$ cat config.mk
export PLATFORM = asap7
export DESIGN_NAME = cpu_bus_responder
export DESIGN_NICKNAME = d
export VERILOG_FILES = /design/src/rtl/nora_bus_pkg.sv /design/src/rtl/cpubus_addr_dec.sv /design/src/rtl/cpu_bus_responder.sv
export SDC_FILE = /design/constraint.sdc
export NUM_CORES = 1
export LEC_CHECK = 0
export BUFFER_PORTS_ARGS = -buffer_cell BUFx4_ASAP7_75t_R
export CAP_MARGIN = 40
export CORE_MARGIN = 1
export CORE_UTILIZATION = 28
export CORNER = WC
export CTS_CLUSTER_DIAMETER = 30
export DETAILED_ROUTE_END_ITERATION = 10
export GPL_TIMING_DRIVEN = 0
export PLACE_DENSITY_LB_ADDON = 0.15
export SYNTH_ARGS = -nofsm -noshare
export SYNTH_HDL_FRONTEND = slang
export SYNTH_HIERARCHICAL = 1
export SYNTH_MINIMUM_KEEP_SIZE = 0
export SYNTH_SLANG_ARGS = --single-unit
$ cat constraint.sdc
# times in ps, capacitances in fF
create_clock -name clk -period 510 [get_ports clk]
set_input_delay 0 -clock clk [delete_from_list [all_inputs] [get_ports clk]]
set_output_delay 0 -clock clk [all_outputs]
set_load 3 [all_outputs]
$ cat src/rtl/nora_bus_pkg.sv
// Shared types and constants for the CPU bus responder.
// Optional IO stretch is enabled by defining IO_WAIT_EN.
package nora_bus_pkg;

   typedef enum logic [1:0] {
      REG_RAM,
      REG_ROM,
      REG_IO
   } region_t;

   typedef enum logic [1:0] {
      IDLE,
      ADDR,
      ACTIVE,
      STRETCH
   } state_t;

   localparam logic [15:0] IO_BASE  = 16'h9F00;
   localparam logic [15:0] ROM_BASE = 16'hA000;
   localparam int WAIT_CYCLES_DEF   = 6;

endpackage

$ cat src/rtl/cpubus_addr_dec.sv
// Combinational address decoder: maps a 16-bit CPU address to a region.
import nora_bus_pkg::*;

module cpubus_addr_dec (
   input  logic [15:0] addr,
   output region_t     region
);

   always_comb begin
      region = REG_RAM;
      if (addr >= ROM_BASE) region = REG_ROM;
      else if (addr >= IO_BASE) region = REG_IO;
   end

endmodule

$ cat src/rtl/cpu_bus_responder.sv
// CPU bus responder: latches address, drives selects and strobes.
// Define IO_WAIT_EN to stretch IO accesses via run and io_wait.
import nora_bus_pkg::*;

module cpu_bus_responder #(
   parameter int WAIT_CYCLES = WAIT_CYCLES_DEF
) (
   input  logic        clk,
   input  logic        resetn,
   input  logic        latch_ad,
   input  logic        setup_cs,
   input  logic        release_wr,
   input  logic        release_cs,
   input  logic        stopped,
   output logic        run,
   input  logic [15:0] cpu_ab,
   input  logic        cpu_rwn,
   input  logic        io_wait,
   output logic        ram_csn,
   output logic        rom_csn,
   output logic        io_csn,
   output logic        mem_rdn,
   output logic        mem_wrn
);

   state_t      state;
   logic [15:0] addr_q;
   logic        rwn_q;
   region_t     region;
   logic        stretch_pend;
   logic        cnt_done;
   logic        abort;

   cpubus_addr_dec u_dec (
      .addr   (addr_q),
      .region (region)
   );

   assign abort = stopped && (state != STRETCH);

`ifdef IO_WAIT_EN
   localparam int CW = $clog2(WAIT_CYCLES + 1);

   logic [CW-1:0] cnt;
   logic          io_start;

   assign io_start     = (state == ADDR) && setup_cs && (region == REG_IO);
   assign stretch_pend = ~run;
   assign cnt_done     = (cnt == '0) && !io_wait;

   always_ff @(posedge clk) begin
      if (!resetn || abort) begin
         cnt <= '0;
         run <= 1'b1;
      end else begin
         if (io_start) cnt <= CW'(WAIT_CYCLES);
         else if (cnt != '0) cnt <= cnt - 1'b1;
         if (io_start) run <= 1'b0;
         else if (state == STRETCH && cnt_done) run <= 1'b1;
      end
   end
`else
   logic unused_io;

   assign unused_io    = io_wait;
   assign stretch_pend = 1'b0;
   assign cnt_done     = 1'b1;
   assign run          = 1'b1;
`endif

   always_ff @(posedge clk) begin
      if (!resetn) begin
         state   <= IDLE;
         addr_q  <= 16'h0000;
         rwn_q   <= 1'b1;
         ram_csn <= 1'b1;
         rom_csn <= 1'b1;
         io_csn  <= 1'b1;
         mem_rdn <= 1'b1;
         mem_wrn <= 1'b1;
      end else if (abort) begin
         state   <= IDLE;
         ram_csn <= 1'b1;
         rom_csn <= 1'b1;
         io_csn  <= 1'b1;
         mem_rdn <= 1'b1;
         mem_wrn <= 1'b1;
      end else begin
         unique case (state)
            IDLE: begin
               if (latch_ad) begin
                  addr_q <= cpu_ab;
                  rwn_q  <= cpu_rwn;
                  state  <= ADDR;
               end
            end
            ADDR: begin
               if (setup_cs) begin
                  ram_csn <= (region != REG_RAM);
                  rom_csn <= (region != REG_ROM);
                  io_csn  <= (region != REG_IO);
                  mem_rdn <= ~rwn_q;
                  mem_wrn <= rwn_q;
                  state   <= ACTIVE;
               end
            end
            ACTIVE: begin
               if (release_wr) mem_wrn <= 1'b1;
               if (release_cs) begin
                  mem_wrn <= 1'b1;
                  if (stretch_pend) begin
                     state <= STRETCH;
                  end else begin
                     ram_csn <= 1'b1;
                     rom_csn <= 1'b1;
                     io_csn  <= 1'b1;
                     mem_rdn <= 1'b1;
                     state   <= IDLE;
                     // Back-to-back: the next address rides the release edge.
                     if (latch_ad) begin
                        addr_q <= cpu_ab;
                        rwn_q  <= cpu_rwn;
                        state  <= ADDR;
                     end
                  end
               end
            end
            STRETCH: begin
               if (cnt_done) begin
                  ram_csn <= 1'b1;
                  rom_csn <= 1'b1;
                  io_csn  <= 1'b1;
                  mem_rdn <= 1'b1;
                  mem_wrn <= 1'b1;
                  state   <= IDLE;
               end
            end
         endcase
      end
   end

endmodule

# --- Word-level counts from Yosys, hierarchy flattened ---
# Cells that the tools add are included.
classes:
  bitwise_logic: 3
  eq_ne: 10
  n_mux: 26
  reduce_logical: 10
  magnitude_cmp: 2
op_table:
  columns: ["operator", "n"]
  rows:
  - [">= comparator 16 bit (second input constant)", 2]
  - ["two-way mux 16 bit", 2]
  - ["case mux 16 bit (2 select lines)", 1]
  - ["case mux 1 bit (3 select lines)", 5]
  - ["AND reduction 3 bit", 4]
  - ["two-way mux 1 bit", 11]
  - ["two-way mux 2 bit", 5]
  - ["!= test 2 bit (second input constant)", 5]
  - ["case mux 2 bit (4 select lines)", 1]
  - ["equality test 2 bit (second input constant)", 2]
  - ["nonzero test 2 bit", 2]
  - ["!= test 3 bit (second input constant)", 1]
  - ["NOT 1 bit", 3]
  - ["nonzero test 3 bit", 1]
  - ["equality test 2 x 1 -> 1 bit (second input constant)", 1]
  - ["zero test 2 bit", 1]
  - ["!= test 2 x 1 -> 1 bit (second input constant)", 1]
  - ["case mux 1 bit (2 select lines)", 1]
  - ["OR reduction 2 bit", 1]
  - ["logical AND 1 bit", 1]
word_totals:
  input_bits: 25
  output_inout_bits: 6
  word_cells: 59
  reg_bits: 24

# --- Longest topological paths before layout ---
depth:
  depth_word: 6
  mapped_depth: 7
  ltp_nobuf: 6

# --- Hierarchy ---
# The synthesis kept the hierarchy.
by_module_without_submodules:
  columns: ["module", "instances", "seq_area_each_um2", "cells_each", "area_per_inst_um2"]
  rows:
  - ["cpu_bus_responder", 1, 6.998, 140, 17.904]
  - ["cpubus_addr_dec", 1, 0.000, 4, 0.408]

# --- Worst setup path before layout ---
# No wires, ideal clock.
synth_path:
  path_type: "reg2reg"
  from: "reg state[0]"
  to: "reg addr_q[10]"
  required_time_ps: 483.2
  path_buffers: 3
  slack_ps: 145.0
  path_stages_with_launch: 8
  arrival_ps: 338.2
  synth_period_minus_slack_ps: 365.0
  setup_ps: 26.8
  cell_sequence: "DFFHQNx1 INVx2 OR4x1 BUFx6f BUFx12f NAND2x1 OA211x2 BUFx6f"
synth_via:
  elab_chain_len: 4
  elab_cells_between_ends: 9
  cone_classes: "eq/ne: 3; mux: 1; bitwise: 1; reduce/logical: 4"
synth_lines:
  columns: ["element", "line", "rtl"]
  rows:
  - ["from (decl)", "cpu_bus_responder.sv:26", "state_t state;"]
  - ["from (signal assigned)", "cpu_bus_responder.sv:73", "state <= IDLE;"]
  - ["from (signal assigned)", "cpu_bus_responder.sv:82", "state <= IDLE;"]
  - ["from (signal assigned)", "cpu_bus_responder.sv:94", "state <= ADDR;"]
  - ["parallel branches: the longest is 4 deep, another holds AND reduction 3 bit", null, null]
  - ["to (signal assigned)", "cpu_bus_responder.sv:92", "addr_q <= cpu_ab;"]
  - ["to (signal assigned)", "cpu_bus_responder.sv:121", "addr_q <= cpu_ab;"]
  - ["to (decl)", "cpu_bus_responder.sv:27", "logic [15:0] addr_q;"]
# Several ways; the timed one is not identified.
# A chain may end at the register's enable or synchronous reset.

# --- Worst setup path after layout ---
layout_path:
  from: "reg state[0]"
  to: "reg addr_q[11]"
# The elaborated chain is that of the path after synthesis.

==> flow_metrics.tcl <==
set metrics [dict create \
    status "finished, final reports clean" \
    die-area_um2 78.0 \
    hold_ws_ps 7.26 \
    antenna_cells 0 \
    cp_slowest_stage_delay_ps 115 \
    flow.area_growth_from_synthesis_pct 29.9 \
    worst_skew_pair_latency_ps 63 \
    grt_pass1_vias 906 \
    synthesis.area_per_instance_um2 0.126 \
    grt_first_pass_wirelength_um 369 \
    fin_crit_sh 0.744 \
    cts-resized-gates 0 \
    initial_core_util 0.284 \
    slew-limit-headroom 0.734 \
    clkTransAtPathRegs_ps 42 \
    wirelength_um 210 \
    worstHoldPathType "in2reg" \
    leakage_nw 230 \
    grtUsageTotal 0.0377 \
    dpl.hpwl_um 163 \
    peakVddDrop_mv 0.632 \
    grt_start_max_net_pins 11 \
    cts_max_path_buffers 2 \
    antenna_left 0 \
    worstHoldEndpoint "mem_rdn" \
    worstPathMaxFanout 8 \
    ctsHtreeMaxLevel 1 \
    setup_viol 0 \
    regToRegSetupSlack_ps 131 \
    die_w_um 8.83 \
    io_pins 31 \
    drt-wirelength-per-cell_um 1.17 \
    globalRouteOverflowTotal 0 \
    final_layout_setup_total_negative_slack_ps 0 \
    ws_path_type "reg2reg" \
    port_buffers 19 \
    synth_fp_nets 129 \
    clock_sinks 16 \
    origin_of_the_worst_min_delay_path "setup_cs" \
    vias 876 \
    viasPerCell 4.87 \
    cp.buffers_inverters 4 \
    chain_of_cells_forming_the_critical_path "INVx2, OR4x1, BUFx6f, BUFx12f, NAND2x1, OA211x2, BUFx6f" \
    r2r_end "addr_q[11]" \
    worst_setup_path_end_kind "flip-flop" \
    report.final.hold_viol_count 0 \
    layout_setup_ws_ps 131 \
    remaining_drc_errors 0 \
    rr_startpoint "state[0]" \
    skew_ps 4.27 \
    cts-buffers-inserted 3 \
    synth_area_um2 13.1 \
    routabilityCongestion 0.478 \
    unrepaired_setup_endpoints_after_global_routing "false" \
    maxSlewViolCount 0 \
    drt_iter0_drc 14 \
    detailedRoute.firstPassIterationCount 2 \
    cpMaxStageDelayCell "DFFHQNx1_ASAP7_75t_R" \
    timing.critical_path.max_delay_family "buffers and inverters" \
    worstPathRequired_ps 557 \
    timing.critical_path.from_type "flip-flop" \
    ff2ff_path_depth 7 \
    final_layout_size_suffix_gt1_frac 0.446 \
    core_occupancy_in_the_finished_layout 0.370 \
    worstMarginPinSlew_ps 85.2 \
    fillerInstances 239 \
    die_h_um 8.83 \
    maxCapViolCount 0 \
    floorplan.core_area_um2 45.9 \
    mostFrequentLayoutCells "19 x INVx1_ASAP7_75t_R, 19 x BUFx4_ASAP7_75t_R, 16 x DFFHQNx1_ASAP7_75t_R" \
    cts_tree "done" \
    maxClockFrequency_mhz 2640 \
    synthCells 104 \
    worstHoldPathCells 3 \
    ctsRootBufferMaster "BUFx2_ASAP7_75t_R" \
    worst_ep_arrival_time_ps 427 \
    yosys_warnings 33 \
    p_per_area_mw_per_mm2 3460 \
    core.rowCount 25 \
    finalNetCount 157 \
    period_needed_ps 379 \
    pre_cts_slack_ps 134 \
    critical-path-top-cell-by-count "BUFx6f_ASAP7_75t_R" \
]
-- state kept, by name (all words and copies together) (netlist names) --
register	flops
state	2
ram_csn	1
io_csn	1
mem_wrn	1
mem_rdn	1
rwn_q	1
rom_csn	1
addr_q	8
-- layer usage --
layer | global-route usage | up-vias | wire [um]
M3 | 0.0644 | 44 | 89
M7 | 0 | - | 0
M2 | 0.0815 | 427 | 87
M4 | 0.0122 | 20 | 13
M6 | 0 | 0 | 0
M1 | - | 385 | -
M5 | 0.0285 | 0 | 20
-- how the worst max path moves through the flow --
stage | start | endpoint | cells past startpoint
CTS | state[0] | addr_q[11] | 7
finish | state[0] | addr_q[11] | 7
detailed placement | state[0] | addr_q[11] | 7
global route | state[0] | addr_q[11] | 7
global placement | state[0] | addr_q[11] | 7
floorplan | state[0] | addr_q[10] | 7
-- metrics by stage --
| step | cell area [um2] | cells | total power, mW |
|---|---|---|---|
| floorplan | 13.1 | 104 | 0.0427 |
| global placement | 16.5 | 173 | 0.0462 |
| detailed placement | 16.5 | 173 | 0.0462 |
| CTS | 17.0 | 180 | 0.0595 |
| global route | 17.0 | 180 | 0.0612 |
| finish | 17.0 | 180 | 0.0588 |
-- worst register-to-register path, delay by kind of cell (launching register included) --
family	cells	stage delay, ps
buffers and inverters	4	127
flip-flops	1	115
AND/OR/NAND/NOR	2	79
AO/OA/AOI/OAI	1	43
-- final cells by class --
type	instances	area (um2)	area share
multi-input combinational	52	5.26	0.310
sequential	16	4.67	0.275
timing repair buffer	23	2.23	0.131
buffer	15	2.20	0.130
tap	50	1.46	0.0859
inverter	20	0.889	0.0524
clock buffer	3	0.219	0.0129
tie	1	0.0437	0.00258
-- power by group --
part | internal (mW) | total (mW) | switching, mW
Combinational | 0.00864 | 0.0136 | 0.00479
Sequential | 0.0307 | 0.0317 | 0.000992
Clock | 0.00475 | 0.0134 | 0.00868
Total | 0.0441 | 0.0588 | 0.0145
-- repair_timing --
action / in CTS / in global routing
endpoints found under the hold margin: 1 / 0
hold buffers: 4 / 0
setup buffers: 0 / 0
No activity file was read; power rests on OpenSTA's default activity.
